[src/rtl/mem_access_stage.sv]
// mem_access_stage: MEM pipeline stage and MEM/WB latch.
// Issues loads/stores over a req/ready data-memory bus, stalls the upstream
// pipeline while an access is outstanding and registers the writeback bundle.
// Optional feature: define MEM_TIMEOUT_EN to abort accesses that wait
// TIMEOUT_CYCLES cycles without ready (pulses bus_error).
module mem_access_stage #(
  parameter int DATA_WIDTH     = 32,
  parameter int REG_ADDR_WIDTH = 5,
  parameter int TIMEOUT_CYCLES = 16
) (
  input  logic                      clk,
  input  logic                      reset,
  input  logic                      flush,
  input  logic [DATA_WIDTH-1:0]     alu_result_in,
  input  logic [DATA_WIDTH-1:0]     read_data_2_in,
  input  logic [REG_ADDR_WIDTH-1:0] write_register_in,
  input  logic                      reg_write_in,
  input  logic                      mem_read_in,
  input  logic                      mem_write_in,
  input  logic                      mem_to_reg_in,
  input  logic [DATA_WIDTH-1:0]     pc_plus_4_in,
  input  logic                      is_jal_in,
  output logic                      dmem_req,
  output logic                      dmem_we,
  output logic [DATA_WIDTH-1:0]     dmem_addr,
  output logic [DATA_WIDTH-1:0]     dmem_wdata,
  input  logic                      dmem_ready,
  input  logic [DATA_WIDTH-1:0]     dmem_rdata,
  output logic                      stall_out,
  output logic                      bus_error,
  output logic [DATA_WIDTH-1:0]     wb_alu_result,
  output logic [DATA_WIDTH-1:0]     wb_mem_data,
  output logic [REG_ADDR_WIDTH-1:0] wb_write_register,
  output logic                      wb_reg_write,
  output logic                      wb_mem_to_reg,
  output logic [DATA_WIDTH-1:0]     wb_pc_plus_4,
  output logic                      wb_is_jal
);

  typedef enum logic {S_IDLE, S_WAIT} state_t;

  state_t                    state;
  logic                      access;
  logic                      start;
  logic                      timeout_hit;
  logic                      flush_pending;

  // Instruction held in MEM while the bus access is outstanding
  logic [DATA_WIDTH-1:0]     alu_result_p0;
  logic [REG_ADDR_WIDTH-1:0] write_register_p0;
  logic [DATA_WIDTH-1:0]     pc_plus_4_p0;
  logic                      reg_write_p0;
  logic                      mem_to_reg_p0;
  logic                      is_jal_p0;
  logic                      is_load_p0;

  // Bus addresses are word aligned; the byte offset is dropped
  function automatic logic [DATA_WIDTH-1:0] word_addr(input logic [DATA_WIDTH-1:0] a);
    return {a[DATA_WIDTH-1:2], 2'b00};
  endfunction

  assign access = mem_read_in | mem_write_in;
  assign start  = (state == S_IDLE) && access && !flush;

  // Stall while entering an access and for every WAIT cycle that does not
  // complete; gated by reset so the pipeline is released immediately.
  assign stall_out = reset &&
                     (start || ((state == S_WAIT) && !dmem_ready && !timeout_hit));

`ifdef MEM_TIMEOUT_EN
  logic [7:0] wait_cnt;

  // The counter reads TIMEOUT_CYCLES-1 in the last tolerated WAIT cycle;
  // the abort takes effect at the edge that ends it.
  assign timeout_hit = (state == S_WAIT) && !dmem_ready &&
                       (wait_cnt == 8'(TIMEOUT_CYCLES - 1));

  // Count WAIT cycles without ready and pulse bus_error on abort
  always_ff @(posedge clk or negedge reset) begin
    if (!reset) begin
      wait_cnt  <= '0;
      bus_error <= 1'b0;
    end else begin
      bus_error <= timeout_hit;
      if (start)
        wait_cnt <= '0;
      else if ((state == S_WAIT) && !dmem_ready)
        wait_cnt <= wait_cnt + 8'd1;
    end
  end
`else
  assign timeout_hit = 1'b0;
  assign bus_error   = 1'b0;
`endif

  // Latch the data side of the instruction when its access is started
  always_ff @(posedge clk) begin
    if (start) begin
      alu_result_p0     <= alu_result_in;
      write_register_p0 <= write_register_in;
      pc_plus_4_p0      <= pc_plus_4_in;
    end
  end

  // Stage FSM: bus handshake, control latch and MEM/WB register
  always_ff @(posedge clk or negedge reset) begin
    if (!reset) begin
      state             <= S_IDLE;
      dmem_req          <= 1'b0;
      dmem_we           <= 1'b0;
      dmem_addr         <= '0;
      dmem_wdata        <= '0;
      flush_pending     <= 1'b0;
      reg_write_p0      <= 1'b0;
      mem_to_reg_p0     <= 1'b0;
      is_jal_p0         <= 1'b0;
      is_load_p0        <= 1'b0;
      wb_alu_result     <= '0;
      wb_mem_data       <= '0;
      wb_write_register <= '0;
      wb_reg_write      <= 1'b0;
      wb_mem_to_reg     <= 1'b0;
      wb_pc_plus_4      <= '0;
      wb_is_jal         <= 1'b0;
    end else begin
      case (state)
        S_IDLE: begin
          wb_alu_result     <= alu_result_in;
          wb_write_register <= write_register_in;
          wb_pc_plus_4      <= pc_plus_4_in;
          wb_mem_data       <= '0;
          if (start) begin
            state         <= S_WAIT;
            dmem_req      <= 1'b1;
            dmem_we       <= mem_write_in;
            dmem_addr     <= word_addr(alu_result_in);
            dmem_wdata    <= read_data_2_in;
            flush_pending <= 1'b0;
            reg_write_p0  <= reg_write_in;
            mem_to_reg_p0 <= mem_to_reg_in;
            is_jal_p0     <= is_jal_in;
            // write wins when both are set: no read data is returned
            is_load_p0    <= mem_read_in && !mem_write_in;
          end
          if (start || flush) begin
            wb_reg_write  <= 1'b0;
            wb_mem_to_reg <= 1'b0;
            wb_is_jal     <= 1'b0;
          end else begin
            wb_reg_write  <= reg_write_in;
            wb_mem_to_reg <= mem_to_reg_in;
            wb_is_jal     <= is_jal_in;
          end
        end
        S_WAIT: begin
          if (flush)
            flush_pending <= 1'b1;
          if (dmem_ready) begin
            state             <= S_IDLE;
            dmem_req          <= 1'b0;
            flush_pending     <= 1'b0;
            wb_alu_result     <= alu_result_p0;
            wb_write_register <= write_register_p0;
            wb_pc_plus_4      <= pc_plus_4_p0;
            wb_mem_data       <= is_load_p0 ? dmem_rdata : '0;
            // a flushed access still completes on the bus but writes nothing back
            if (flush || flush_pending) begin
              wb_reg_write  <= 1'b0;
              wb_mem_to_reg <= 1'b0;
              wb_is_jal     <= 1'b0;
            end else begin
              wb_reg_write  <= reg_write_p0;
              wb_mem_to_reg <= mem_to_reg_p0;
              wb_is_jal     <= is_jal_p0;
            end
          end else begin
            if (timeout_hit) begin
              state         <= S_IDLE;
              dmem_req      <= 1'b0;
              flush_pending <= 1'b0;
            end
            wb_reg_write  <= 1'b0;
            wb_mem_to_reg <= 1'b0;
            wb_is_jal     <= 1'b0;
          end
        end
        default: state <= S_IDLE;
      endcase
    end
  end

endmodule

[config.mk]
export PLATFORM = asap7
export DESIGN_NAME = mem_access_stage
export DESIGN_NICKNAME = d
export VERILOG_FILES = /design/src/rtl/mem_access_stage.sv
export SDC_FILE = /design/constraint.sdc
export NUM_CORES = 1
export LEC_CHECK = 0
export BUFFER_PORTS_ARGS = -buffer_cell BUFx2_ASAP7_75t_R
export CELL_PAD_IN_SITES_DETAIL_PLACEMENT = 1
export CELL_PAD_IN_SITES_GLOBAL_PLACEMENT = 2
export CORE_ASPECT_RATIO = 0.75
export CORE_MARGIN = 3
export CORE_UTILIZATION = 30
export CORNER = BC
export DETAILED_ROUTE_END_ITERATION = 16
export PLACE_DENSITY = 0.74
export SETUP_SLACK_MARGIN = 50.0
export SYNTH_ARGS = -nofsm -noshare
export SYNTH_HDL_FRONTEND = slang
export SYNTH_SLANG_ARGS = --single-unit
[constraint.sdc]
# times in ps, capacitances in fF
create_clock -name clk -period 420 [get_ports clk]
set_input_delay 21 -clock clk [delete_from_list [all_inputs] [get_ports clk]]
set_output_delay 21 -clock clk [all_outputs]
set_load 2 [all_outputs]
Yosys cells after proc, flatten, opt, wreduce, memory -nomap -nowiden
Index checks and enable logic that the tools add are counted.
- bits in registers: 243
- input port bits: 142
- output and inout bits: 172
- word-level logic and storage cells: 70
- equal/unequal tests: 3
- muxes and demuxes: 31
- bitwise operators: 2
- reduce and logical (&&, ||, !) cells: 14
- operators by type and width (kind ; count):
    $pmux 32 s2 ; 3
    $mux 32 ; 4
    $mux 1 ; 16
    $pmux 1 s2 ; 6
    $pmux 5 s2 ; 1
    $reduce_and 2->1 ; 3
    $logic_and 1x1->1 ; 5
    $mux 5 ; 1
    $ne 2x2->1 const B ; 2
    $logic_not 1->1 ; 3
    $logic_or 1x1->1 ; 3
    $ne 3x3->1 const B ; 1
    $not 1->1 ; 1
    $or 1x1->1 ; 1

Depth between registers and ports, before layout
Gate-level depths: netlist of run 1.
- depth in word-level cells: 6
- depth in mapped cells: 7
- mapped depth without buffers: 3

Least setup slack after synthesis of run 1
OpenSTA, ideal clock, no wires.
- kind: register to register
- from: register state
- to: register alu_result_p0[20]
- library setup time: 15.2 ps
- data arrival time: 137.5 ps
- required time: 404.8 ps
- slack: 267.3 ps
- cell stages (with the launch flop): 6
- cell sequence: DFFASRHQNx1 -> BUFx6f -> BUFx2 -> BUFx2 -> AND4x1 -> AO21x1
- longest elaborated chain between the ends: 3
- RTL lines (what ; RTL line ; source):
    from (decl) ; 42 ; state_t state;
    from (signal assigned) ; 108 ; state <= S_IDLE;
    from (signal assigned) ; 133 ; state <= S_WAIT;
    from (signal assigned) ; 159 ; state <= S_IDLE;
    $not 1->1 (no source line) ; - ;
    $logic_and 1x1->1 (2 in series) ; 63 ; assign start = (state == S_IDLE) && access && !flush;
    to (signal assigned) ; 99 ; alu_result_p0 <= alu_result_in;
    to (decl) ; 49 ; logic [DATA_WIDTH-1:0] alu_result_p0;
No other way between the ends.
A chain may end at the register's enable or synchronous reset.

Worst setup path after layout of run 1
- from: register state
- to: output port stall_out
- longest elaborated chain between the ends: 5
- elaborated cells between the ends (all ways): 6
- those cells by class: bitwise (1); reduce/logical (5)
- RTL lines (what ; RTL line ; source):
    $not 1->1 (no source line) ; - ;
    $logic_and 1x1->1 (2 in series) ; 63 ;
    $logic_or 1x1->1 (*) ; 68 ; (start || ((state == S_WAIT) && !dmem_ready && !timeout_hit));
    $logic_and 1x1->1 (*) ; 67 ; assign stall_out = reset &&
    to (decl) ; 29 ; output logic stall_out,
Mark *: on every way between the ends. The rest lies on a longest branch, timed or not.

==> tab_implementation.tex, run 1 <==
\begin{tabular}{lr}
\hline
Metric & Value \\
\hline
\multicolumn{2}{l}{\textbf{Run status}} \\
\quad Outcome & finished clean \\
\multicolumn{2}{l}{\textbf{Placed design}} \\
\quad Worst slack at placement & approximately 160 ps \\
\quad Estimated wirelength of the detail-placed design & 3400 um \\
\quad Cell area after placement & approximately 180 um\^{}2 \\
\quad Number of buffer cells added on primary ports & 310 \\
\quad Cell count after placement & 1663 \\
\quad Routability Congestion & about 0.53 \\
\multicolumn{2}{l}{\textbf{Finish}} \\
\quad Share of cells above drive strength 1 & 0.450 \\
\quad Signed area change from the synthesized netlist to the final layout & 44.8\% \\
\quad Number of nets in the layout & 2103 \\
\quad Number of fill cells & 3410 \\
\quad Number of diodes added for antenna fixing & 0 \\
\quad End-of-flow core utilization & 0.445 \\
\quad Multi-input logic area & 48.8 um\^{}2 \\
\quad Fin area & roughly 220 um\^{}2 \\
\quad Non-filler instance count after layout & 2148 \\
\quad Register area & 86.1 um\^{}2 \\
\multicolumn{2}{l}{\textbf{Floorplan}} \\
\quad Io pins & 314 \\
\quad Effective utilization at floorplan & 0.307 \\
\quad Core footprint & about 500 um\^{}2 \\
\quad Height of the chip & 25.6 um \\
\quad Area enclosed by the die boundary & 821 um\^{}2 \\
\quad Floorplan die width & around 32 um \\
\quad Row cnt & 71 \\
\multicolumn{2}{l}{\textbf{Critical path}} \\
\quad Crit-path max cell delay & approximately 57 ps \\
\quad Startpoint type of the worst setup path & register \\
\quad List of cells traversed by the critical path & BUFx3 -> AND3x1 -> OA21x2 -> BUFx2 \\
\quad Setup slack of the most critical reg-to-reg path & 136 ps \\
\quad Depth of the worst register-to-register path & 5 \\
\quad Total buffers and inverters traversed by the critical path & 2 \\
\quad Slowest CP cell & DFFASRHQNx1\_ASAP7\_75t\_R \\
\quad Reg-to-Reg Start & state\$\_DFF\_PN0\_ \\
\quad Crit path arrival time & 265 ps \\
\quad Critical path capture point type & output pin \\
\quad Cell family with most CP delay & buffers and inverters \\
\quad Worst reg2reg path endpoint & wb\_mem\_data[19]\$\_DFFE\_PN0P\_ \\
\quad Required time worst endpoint & $\sim$400 ps \\
\quad Cell depth of the worst setup path & 4 \\
\quad Crit path max fanout & 68 \\
\quad Critical path class & reg2out \\
\multicolumn{2}{l}{\textbf{STA}} \\
\quad Sum of negative setup slack & 0 ps \\
\quad Worst hold margin & about 1.2 ps \\
\quad Count of endpoints failing setup in the final report & 0 \\
\quad Achievable frequency & between 3000 and 4000 MHz \\
\quad Slew Limit Fails & 0 \\
\quad Slew @ Worst Pin & 315 ps \\
\quad Crit share post-route & 0.680 \\
\quad Tightest slew margin relative to the limit & 0.0163 \\
\quad Setup clock skew after layout & 6.23 ps \\
\quad Minimum clock period & 286 ps \\
\quad Final Hold Fails & 0 \\
\quad Final worst-path setup slack & between 100 and 150 ps \\
\quad Setup repair after global routing missed its margin & false \\
\multicolumn{2}{l}{\textbf{Run}} \\
\quad Count of max-cap constraint violations & 0 \\
\multicolumn{2}{l}{\textbf{Drt}} \\
\quad Via count & 13800 \\
\quad Routed Antenna Nets & 0 \\
\quad Via count normalized by instance count & roughly 6.4 \\
\quad Initial detailed-routing violation count & 284 \\
\quad WL per Instance & between 2 and 3 um \\
\quad Routed WL & 5420 um \\
\quad Pre-Repair DR Iteration Count & 4 \\
\quad Drc violations & 0 \\
\multicolumn{2}{l}{\textbf{Synth}} \\
\quad Top cells by area in the synthesized netlist & DFFASRHQNx1\_ASAP7\_75t\_R 43\%, DFFHQNx1\_ASAP7\_75t\_R 13\%, AO21x1\_ASAP7\_75t\_R 12\% \\
\quad Post-synth top flop & DFFASRHQNx1\_ASAP7\_75t\_R \\
\quad Synthesized netlist cell count & 1077 \\
\quad Average size of a mapped cell & 0.142 um\^{}2 \\
\quad Share of the synthesized area in the top cell type & 0.430 \\
\quad Synthesis-stage register bit count & around 240 \\
\quad Syn. warnings & 1 \\
\quad Cell taking the most area after synthesis & DFFASRHQNx1\_ASAP7\_75t\_R \\
\quad Share of synthesized registers carrying an async set or reset & 0.716 \\
\quad Sequential area share after synthesis & 0.562 \\
\quad Number of distinct standard cells referenced by the synthesized netlist & 24 \\
\quad Post-Synthesis Cell Area & 153 um\^{}2 \\
\multicolumn{2}{l}{\textbf{CTS}} \\
\quad Number of clock sinks & roughly 240 \\
\quad Number of buffers added by the clock tree synthesis step & 15 \\
\quad Setup Buffers After CTS & 0 \\
\quad Deepest level of the CTS H-tree & 1 \\
\quad Worst-case clock buffer depth & 3 \\
\quad Register clock-pin slew on the reported worst setup and hold paths & 17 ps \\
\quad Clock latency at the later pin of the worst-skew pair & 66 ps \\
\quad Count of cells resized by post-cts repair & 0 \\
\quad TritonCTS clock tree & done \\
\quad CTS Root Cell & BUFx8\_ASAP7\_75t\_R \\
\multicolumn{2}{l}{\textbf{Hold path}} \\
\quad Worst hold path type & in2reg \\
\quad Hold Path Depth & 5 \\
\quad Worst Hold Path EP & wb\_mem\_data[12]\$\_DFFE\_PN0P\_ \\
\quad Beginning of the worst hold path & dmem\_rdata[12] \\
\multicolumn{2}{l}{\textbf{Power}} \\
\quad Maximum vdd ir drop & 3900 uV \\
\quad Power density over cell area & roughly 12000 nW/um\^{}2 \\
\quad Total power after layout & 2.58 mW \\
\quad Psw & 0.832 mW \\
\quad LEAKAGE & 107 nW \\
\quad Share of total power in sequential cells & 0.410 \\
\quad Internal Dissipation & about 1.8 mW \\
\quad Proportion of power drawn by the clock network & 0.263 \\
\quad Sw Share & 0.322 \\
\quad Combinational group share of total power & 0.327 \\
\multicolumn{2}{l}{\textbf{Global routing}} \\
\quad Total global-route track usage & 0.0721 \\
\quad Global-route wire length before repair & 7470 um \\
\quad Vias in the first global route & 12400 \\
\quad Residual overflow from global routing & 0 \\
\quad Largest net degree at the start of global routing & 108 \\
\hline
\end{tabular}
[power groups by stage]
stage | combinational, mW | sequential (mW) | clock [mW]
5_1_grt | 0.896 | 1.07 | 0.713
2_1_floorplan | 0.493 | 1.07 | 0
3_5_place_dp | 0.713 | 1.08 | 0
3_3_place_gp | 0.709 | 1.08 | 0
6_report | 0.846 | 1.06 | 0.679
4_1_cts | 0.822 | 1.06 | 0.689
[Yosys cell counts, types with 2 or more instances]
master                   number
BUFx6f_ASAP7_75t_R           10
INVx1_ASAP7_75t_R           242
BUFx2_ASAP7_75t_R            74
AND4x1_ASAP7_75t_R          103
DFFHQNx1_ASAP7_75t_R         69
OA211x2_ASAP7_75t_R          69
AO21x1_ASAP7_75t_R          202
NOR2x1_ASAP7_75t_R            2
BUFx3_ASAP7_75t_R             5
OR2x2_ASAP7_75t_R             2
OR3x1_ASAP7_75t_R             2
AO22x1_ASAP7_75t_R           35
OA21x2_ASAP7_75t_R            5
AND3x1_ASAP7_75t_R            4
DFFASRHQNx1_ASAP7_75t_R     174
OR4x1_ASAP7_75t_R             2
NAND2x1_ASAP7_75t_R          70
[cell usage in the layout (no fill, tap or decap), drive strengths merged]
master	n
DFFASRHQN	174
AO22	35
NOR2	2
AO21	202
DFFHQN	69
AOI21	1
INV	252
OA211	69
OA21	5
AND3	4
NAND2	70
OR4	2
OR3	2
AND4	103
TIELO	3
BUF	800
OR2	2
AOI211	1
TIEHI	174
[worst reg2reg max path: stages (launching register included)]
cell and delay (ps):
DFFASRHQNx1_ASAP7_75t_R 57, INVx3_ASAP7_75t_R 10, BUFx3_ASAP7_75t_R 44, AND3x1_ASAP7_75t_R 109
AO22x1_ASAP7_75t_R 34, BUFx2_ASAP7_75t_R 15
[worst max path at each step]
stage | start | endpoint | slack, ps
finish | state$_DFF_PN0_ | stall_out | 134
global route | state$_DFF_PN0_ | stall_out | 119
CTS | state$_DFF_PN0_ | stall_out | 121
detailed placement | state$_DFF_PN0_ | wb_mem_data[29]$_DFFE_PN0P_ | 164
global placement | state$_DFF_PN0_ | wb_mem_data[30]$_DFFE_PN0P_ | 164
floorplan | state$_DFF_PN0_ | alu_result_p0[20]$_DFFE_PP_ | 267
[what timing repair did]
action,in CTS,in global routing
hold buffers,339,120
setup endpoints to repair,0,0
hold endpoints to repair,305,143
[logic make-up after synthesis]
| logic type | share of synthesized area |
|---|---|
| AO/OA/AOI/OAI | 0.203 |
| buffers and inverters | 0.119 |
| flip-flops | 0.562 |
| other | 0.000571 |
| AND/OR/NAND/NOR | 0.116 |
[layout make-up]
cell class	count	share of cell area
Tap cell	178	0.0234
Clock inverter	8	0.00335
Clock buffer	18	0.0221
Tie cell	177	0.0349
Sequential cell	243	0.388
Inverter	244	0.0483
Timing Repair Buffer	782	0.260
Multi-Input combinational cell	498	0.220
[metal layers]
layer / vias up / wire, um / global-route usage
M1: 5127 / - / -
M2: 7609 / 1910 / 0.148
M3: 803 / 2480 / 0.136
M4: 242 / 639 / 0.0418
M5: 6 / 380 / 0.0288
M6: 0 / 7 / 0
M7: - / 0 / 0
No activity file was read; power rests on OpenSTA's default activity.
==> run 2, diff against run 1 <==
--- a/config.mk
+++ b/config.mk
@@ -13,7 +13,7 @@
 export CORE_UTILIZATION = 30
 export CORNER = BC
 export DETAILED_ROUTE_END_ITERATION = 16
-export PLACE_DENSITY = 0.74
+export PLACE_DENSITY = 0.77
 export SETUP_SLACK_MARGIN = 50.0
 export SYNTH_ARGS = -nofsm -noshare
 export SYNTH_HDL_FRONTEND = slang
==> constraint.sdc (replaced) <==
# times in ps, capacitances in fF
create_clock -name clk -period 230 [get_ports clk]
set_input_delay 11.5 -clock clk [delete_from_list [all_inputs] [get_ports clk]]
set_output_delay 11.5 -clock clk [all_outputs]
set_load 2 [all_outputs]
==> run 2 against run 1 <==
  * Via count up 4.7%
  * Global-route usage up 0.088 points
  * Die area unchanged
  * Worst setup slack worse by 100 ps
  * Register-to-register slack worse by 100 ps
  * Non-clock buffer count up 111
==> tab_implementation.tex, run 2 (synthesis results as in run 1) <==
\begin{tabular}{lr}
\hline
Metric & Value \\
\hline
\multicolumn{2}{l}{\textbf{Global routing}} \\
\quad Vias in the first global route & 12700 \\
\quad Largest net degree at the start of global routing & 53 \\
\quad Global-route wire length before repair & 7560 um \\
\quad Total global-route track usage & 0.0730 \\
\quad Residual overflow from global routing & 0 \\
\multicolumn{2}{l}{\textbf{STA}} \\
\quad Setup repair after global routing missed its margin & true \\
\quad Sum of negative setup slack & 0 ps \\
\quad Setup clock skew after layout & about 7.4 ps \\
\quad Final Hold Fails & 0 \\
\quad Minimum clock period & 198 ps \\
\quad Slew @ Worst Pin & 138 ps \\
\quad Slew Limit Fails & 0 \\
\quad Count of endpoints failing setup in the final report & 0 \\
\quad Achievable frequency & roughly 5100 MHz \\
\quad Crit share post-route & 0.859 \\
\quad Tightest slew margin relative to the limit & 0.568 \\
\multicolumn{2}{l}{\textbf{CTS}} \\
\quad Worst-case clock buffer depth & 3 \\
\quad Number of buffers added by the clock tree synthesis step & 15 \\
\quad Register clock-pin slew on the reported worst setup and hold paths & 15 ps \\
\quad Number of clock sinks & 243 \\
\quad Clock latency at the later pin of the worst-skew pair & 65 ps \\
\quad Deepest level of the CTS H-tree & 1 \\
\quad CTS Root Cell & BUFx8\_ASAP7\_75t\_R \\
\quad TritonCTS clock tree & done \\
\multicolumn{2}{l}{\textbf{Floorplan}} \\
\quad Floorplan die width & 32.1 um \\
\quad Height of the chip & roughly 26 um \\
\quad Effective utilization at floorplan & 0.307 \\
\quad Area enclosed by the die boundary & 821 um\^{}2 \\
\quad Core footprint & about 500 um\^{}2 \\
\quad Io pins & 314 \\
\quad Row cnt & 71 \\
\multicolumn{2}{l}{\textbf{Run status}} \\
\quad Outcome & finished clean \\
\multicolumn{2}{l}{\textbf{Critical path}} \\
\quad Crit path arrival time & 186 ps \\
\quad Crit path max fanout & 4 \\
\quad Critical path capture point type & output pin \\
\quad Critical path class & reg2out \\
\quad Startpoint type of the worst setup path & register \\
\quad Required time worst endpoint & 219 ps \\
\multicolumn{2}{l}{\textbf{Power}} \\
\quad LEAKAGE & 116 nW \\
\quad Share of total power in sequential cells & 0.404 \\
\quad Proportion of power drawn by the clock network & 0.256 \\
\quad Maximum vdd ir drop & 6180 uV \\
\quad Sw Share & 0.318 \\
\quad Combinational group share of total power & 0.340 \\
\quad Psw & around 1.5 mW \\
\quad Internal Dissipation & between 3 and 4 mW \\
\quad Power density over cell area & 20500 nW/um\^{}2 \\
\multicolumn{2}{l}{\textbf{Finish}} \\
\quad Most frequent standard cell in the layout excluding fill and tap cells & BUFx2\_ASAP7\_75t\_R \\
\quad Multi-input logic area & 49.0 um\^{}2 \\
\quad Signed area change from the synthesized netlist to the final layout & 52.1\% \\
\quad Number of diodes added for antenna fixing & 0 \\
\quad Register area & 86.1 um\^{}2 \\
\quad Share of cells above drive strength 1 & 0.481 \\
\quad Number of fill cells & about 3500 \\
\quad Number of nets in the layout & 2214 \\
\quad Commonest cells after routing, fill and taps aside & 840 x BUFx2\_ASAP7\_75t\_R, 242 x INVx1\_ASAP7\_75t\_R, 202 x AO21x1\_ASAP7\_75t\_R, 174 x DFFASRHQNx1\_ASAP7\_75t\_R, 174 x TIEHIx1\_ASAP7\_75t\_R \\
\quad End-of-flow core utilization & 0.467 \\
\multicolumn{2}{l}{\textbf{Drt}} \\
\quad Routed Antenna Nets & 0 \\
\quad Routed WL & approximately 5800 um \\
\quad Via count normalized by instance count & $\sim$6.4 \\
\quad M3 WL post-DR & $\sim$2700 um \\
\quad WL per Instance & 2.57 um \\
\quad Via count & 14400 \\
\quad Initial detailed-routing violation count & approximately 320 \\
\quad M4 routed WL & roughly 700 um \\
\quad Pre-Repair DR Iteration Count & 4 \\
\quad M2 Routed Length & around 2000 um \\
\quad Drc violations & 0 \\
\multicolumn{2}{l}{\textbf{Placed design}} \\
\quad Number of buffer cells added on primary ports & 310 \\
\quad Estimated wirelength of the detail-placed design & 3580 um \\
\quad Routability Congestion & around 0.55 \\
\multicolumn{2}{l}{\textbf{Hold path}} \\
\quad Worst hold path type & in2reg \\
\multicolumn{2}{l}{\textbf{Run}} \\
\quad Count of max-cap constraint violations & 0 \\
\hline
\end{tabular}
[run 2: worst max-delay path, stage by stage (launching register included)]
cell	delay [ps]
DFFASRHQNx1_ASAP7_75t_R	51
BUFx6f_ASAP7_75t_R	20
AND3x4_ASAP7_75t_R	18
OA21x2_ASAP7_75t_R	18
BUFx6f_ASAP7_75t_R	13
[run 2: layout make-up]
type	count	area share
inverter	244	0.0460
tap	178	0.0223
sequential	243	0.369
tie	177	0.0332
clock buffer	22	0.0226
multi-input combinational	498	0.210
timing repair buffer	893	0.294
clock inverter	3	0.00219
[run 2: power groups by stage]
stage          clock network [mW]  registers, mW  logic (mW)
2_1_floorplan                   0           1.95       0.900
3_3_place_gp                    0           1.96        1.31
3_5_place_dp                    0           1.97        1.32
4_1_cts                      1.25           1.93        1.49
5_1_grt                      1.28           1.95        1.72
6_report                     1.22           1.93        1.63
[run 2: what timing repair did]
| action | in CTS | in global routing |
|---|---|---|
| resized for setup | 5 | 39 |
| hold buffers | 344 | 186 |
| endpoints found under the hold margin | 276 | 220 |
| setup buffers | 3 | 5 |
| cloned | 0 | 8 |
| endpoints found under the setup margin | 1 | 160 |
| pin swaps | 0 | 13 |
[run 2: worst paths after layout]
| check | startpoint | endpoint | slack, ps | cells past startpoint |
|---|---|---|---|---|
| max | state$_DFF_PN0_ | stall_out | 32 | 4 |
| min | flush | pc_plus_4_p0[18]$_DFFE_PP_ | 2 | 4 |
| max reg2reg | state$_DFF_PN0_ | dmem_addr[26]$_DFFE_PN0P_ | 33 | 6 |
| min reg2reg | dmem_req$_DFFE_PN0P_ | dmem_req$_DFFE_PN0P_ | 47 | 2 |
| max in group asynchronous | reset | wb_pc_plus_4[10]$_DFFE_PN0P_ | 169 | 5 |
| min in group asynchronous | reset | state$_DFF_PN0_ | 9 | 5 |
[run 2: through the flow]
stage	total power [mW]	hold slack (ps)	setup WS, ps	cells	cell area [um^2]
finish	4.79	1.52	32.3	2258	233
detailed placement	3.29	25.2	53.2	1687	185
global placement	3.27	25.1	54.3	1687	185
floorplan	2.85	-5.40	77.3	1252	161
global route	4.95	0.857	28.1	2258	233
CTS	4.67	-27.8	32.1	2059	217
[run 2: layer usage]
| layer | GRT usage | vias up | part of all wire |
|---|---|---|---|
| M4 | 0.0414 | 262 | 0.12 |
| M6 | 0 | 6 | 0 |
| M1 | - | 5348 | - |
| M5 | 0.0311 | 6 | 0.077 |
| M3 | 0.141 | 858 | 0.46 |
| M2 | 0.145 | 7961 | 0.34 |
| M7 | 0 | - | 0 |
==> run 3, diff against run 2 <==
--- a/config.mk
+++ b/config.mk
@@ -8,7 +8,6 @@
 export BUFFER_PORTS_ARGS = -buffer_cell BUFx2_ASAP7_75t_R
 export CELL_PAD_IN_SITES_DETAIL_PLACEMENT = 1
 export CELL_PAD_IN_SITES_GLOBAL_PLACEMENT = 2
-export CORE_ASPECT_RATIO = 0.75
 export CORE_MARGIN = 3
 export CORE_UTILIZATION = 30
 export CORNER = BC
==> run 3 against run 2 <==
  * Sequential cell count unchanged
  * Clock skew decreased by 0.056 ps
  * Cell count is 0.84% lower
  * Via count about the same
  * Non-clock buffer count fell by 6
  * Critical path type is now reg2reg
  * Clock-buffer cell count is 3 lower
  * Utilization fell by 0.43 points
  * Largest power group unchanged
  * First-iteration DRC count rose by 9.1%
  * Sequential power barely moved
  * Clock power barely moved
  * Maximum frequency decreased by 2.5%
  * Total power fell by 0.90%
==> tab_implementation.tex, run 3 (synthesis results as in run 1) <==
\begin{tabular}{lr}
\hline
Metric & Value \\
\hline
\multicolumn{2}{l}{\textbf{Drt}} \\
\quad Via count normalized by instance count & 6.44 \\
\quad Routed Antenna Nets & 0 \\
\quad Pre-Repair DR Iteration Count & 3 \\
\quad WL per Instance & 2.60 um \\
\quad Routed WL & 5820 um \\
\quad Via count & 14400 \\
\quad Initial detailed-routing violation count & 347 \\
\quad Drc violations & 0 \\
\multicolumn{2}{l}{\textbf{CTS}} \\
\quad Register clock-pin slew on the reported worst setup and hold paths & 14 ps \\
\quad Number of buffers added by the clock tree synthesis step & 15 \\
\quad Clock latency at the later pin of the worst-skew pair & 68 ps \\
\quad TritonCTS clock tree & done \\
\quad CTS Root Cell & BUFx8\_ASAP7\_75t\_R \\
\quad Number of clock sinks & 243 \\
\quad Deepest level of the CTS H-tree & 1 \\
\quad Worst-case clock buffer depth & 3 \\
\multicolumn{2}{l}{\textbf{Global routing}} \\
\quad Residual overflow from global routing & 0 \\
\quad Global-route wire length before repair & 7860 um \\
\quad Vias in the first global route & roughly 13000 \\
\quad Total global-route track usage & 0.0757 \\
\quad Largest net degree at the start of global routing & 57 \\
\multicolumn{2}{l}{\textbf{STA}} \\
\quad Count of endpoints failing setup in the final report & 0 \\
\quad Minimum clock period & 203 ps \\
\quad Sum of negative setup slack & 0 ps \\
\quad Achievable frequency & between 4000 and 5000 MHz \\
\quad Slew Limit Fails & 0 \\
\quad Setup repair after global routing missed its margin & true \\
\quad Slew @ Worst Pin & 141 ps \\
\quad Final Hold Fails & 0 \\
\quad Tightest slew margin relative to the limit & 0.560 \\
\quad Crit share post-route & 0.882 \\
\quad Setup clock skew after layout & 7.34 ps \\
\multicolumn{2}{l}{\textbf{Finish}} \\
\quad Most frequent standard cell in the layout excluding fill and tap cells & BUFx2\_ASAP7\_75t\_R \\
\quad Number of diodes added for antenna fixing & 0 \\
\quad Number of nets in the layout & 2208 \\
\quad Number of fill cells & 3464 \\
\quad Signed area change from the synthesized netlist to the final layout & 50.9\% \\
\quad Share of cells above drive strength 1 & 0.480 \\
\quad Commonest cells after routing, fill and taps aside & 841 x BUFx2\_ASAP7\_75t\_R, 242 x INVx1\_ASAP7\_75t\_R, 202 x AO21x1\_ASAP7\_75t\_R, 174 x DFFASRHQNx1\_ASAP7\_75t\_R, 174 x TIEHIx1\_ASAP7\_75t\_R \\
\multicolumn{2}{l}{\textbf{Placed design}} \\
\quad Estimated wirelength of the detail-placed design & 3530 um \\
\quad Routability Congestion & 0.543 \\
\quad Number of buffer cells added on primary ports & 310 \\
\multicolumn{2}{l}{\textbf{Floorplan}} \\
\quad Floorplan die width & 28.6 um \\
\quad Row cnt & 82 \\
\quad Io pins & 314 \\
\quad Effective utilization at floorplan & 0.307 \\
\quad Area enclosed by the die boundary & 818 um\^{}2 \\
\quad Core footprint & 500 um\^{}2 \\
\quad Height of the chip & between 20 and 30 um \\
\multicolumn{2}{l}{\textbf{Critical path}} \\
\quad Critical path capture point type & register \\
\quad Reg-to-Reg Start & state\$\_DFF\_PN0\_ \\
\quad Required time worst endpoint & 288 ps \\
\quad Critical path class & reg2reg \\
\quad Startpoint type of the worst setup path & register \\
\quad Crit path max fanout & 48 \\
\quad Setup slack of the most critical reg-to-reg path & 27 ps \\
\quad Worst reg2reg path endpoint & dmem\_addr[28]\$\_DFFE\_PN0P\_ \\
\quad Depth of the worst register-to-register path & 5 \\
\quad Crit path arrival time & 260 ps \\
\multicolumn{2}{l}{\textbf{Power}} \\
\quad Total power after layout & 4.74 mW \\
\quad Maximum vdd ir drop & between 6000 and 7000 uV \\
\quad LEAKAGE & $\sim$110 nW \\
\quad Power density over cell area & 20500 nW/um\^{}2 \\
\multicolumn{2}{l}{\textbf{Run status}} \\
\quad Outcome & finished clean \\
\multicolumn{2}{l}{\textbf{Hold path}} \\
\quad Worst hold path type & in2async \\
\multicolumn{2}{l}{\textbf{Run}} \\
\quad Count of max-cap constraint violations & 0 \\
\hline
\end{tabular}
## run 3: area by class of cell
cell class,count,area (um^2),area share
Tie cell,177,7.74,0.0335
Multi-Input combinational cell,498,49.1,0.212
Timing Repair Buffer,887,67.2,0.291
Sequential cell,243,86.1,0.372
Clock inverter,7,0.700,0.00303
Inverter,244,10.7,0.0464
Tap cell,164,4.78,0.0207
Clock buffer,19,4.99,0.0216
## run 3: timing repair
action                                  CTS  global route
endpoints found under the setup margin   16           103
gates resized for setup                  14            11
pin swaps                                 5            52
hold endpoints to repair                290           187
hold buffers                            341           191
setup buffers                             5             5
cloned                                    1             1
## run 3: critical path: stages (launching register included)
cell and delay [ps]:
DFFASRHQNx1_ASAP7_75t_R 46, BUFx3_ASAP7_75t_R 18, INVx4_ASAP7_75t_R 7, OR3x2_ASAP7_75t_R 31, BUFx12f_ASAP7_75t_R 17, AO21x1_ASAP7_75t_R 35
## run 3: worst max path at each step
stage,depth (start not counted),end,from
final,5,dmem_addr[28]$_DFFE_PN0P_,state$_DFF_PN0_
after floorplan,5,alu_result_p0[20]$_DFFE_PP_,state$_DFF_PN0_
after CTS,5,stall_out,state$_DFF_PN0_
after detailed placement,4,alu_result_p0[4]$_DFFE_PP_,state$_DFF_PN0_
after global routing,5,dmem_addr[28]$_DFFE_PN0P_,state$_DFF_PN0_
after global placement,4,alu_result_p0[10]$_DFFE_PP_,state$_DFF_PN0_
## run 3: where the power goes
part / internal (mW) / switching (mW)
sequential: 1.80 / 0.138
clock: 0.629 / 0.611
combinational: 0.783 / 0.788
total: 3.21 / 1.54
## run 3: metrics by stage
stage / utilization / hold WS (ps) / worst slack (ps) / instance area [um^2] / std cells
floorplan: - / -5.40 / 77.3 / 161 / 1252
detailed placement: 0.370 / 25.6 / 48.1 / 185 / 1669
finish: 0.463 / 1.50 / 27.2 / 231 / 2239
global route: 0.463 / -0.267 / 26.6 / 231 / 2239
CTS: 0.433 / -34.3 / 31.8 / 216 / 2042
global placement: 0.370 / 25.6 / 48.0 / 185 / 1669
## run 3: per-layer routing
| layer | up-vias | global-route usage | routed length, um |
|---|---|---|---|
| M2 | 7980 | 0.159 | 2080 |
| M7 | - | 0 | 0 |
| M3 | 915 | 0.144 | 2720 |
| M5 | 2 | 0.0302 | 326 |
| M6 | 0 | 0 | 0 |
| M4 | 196 | 0.0397 | 698 |
| M1 | 5337 | - | - |
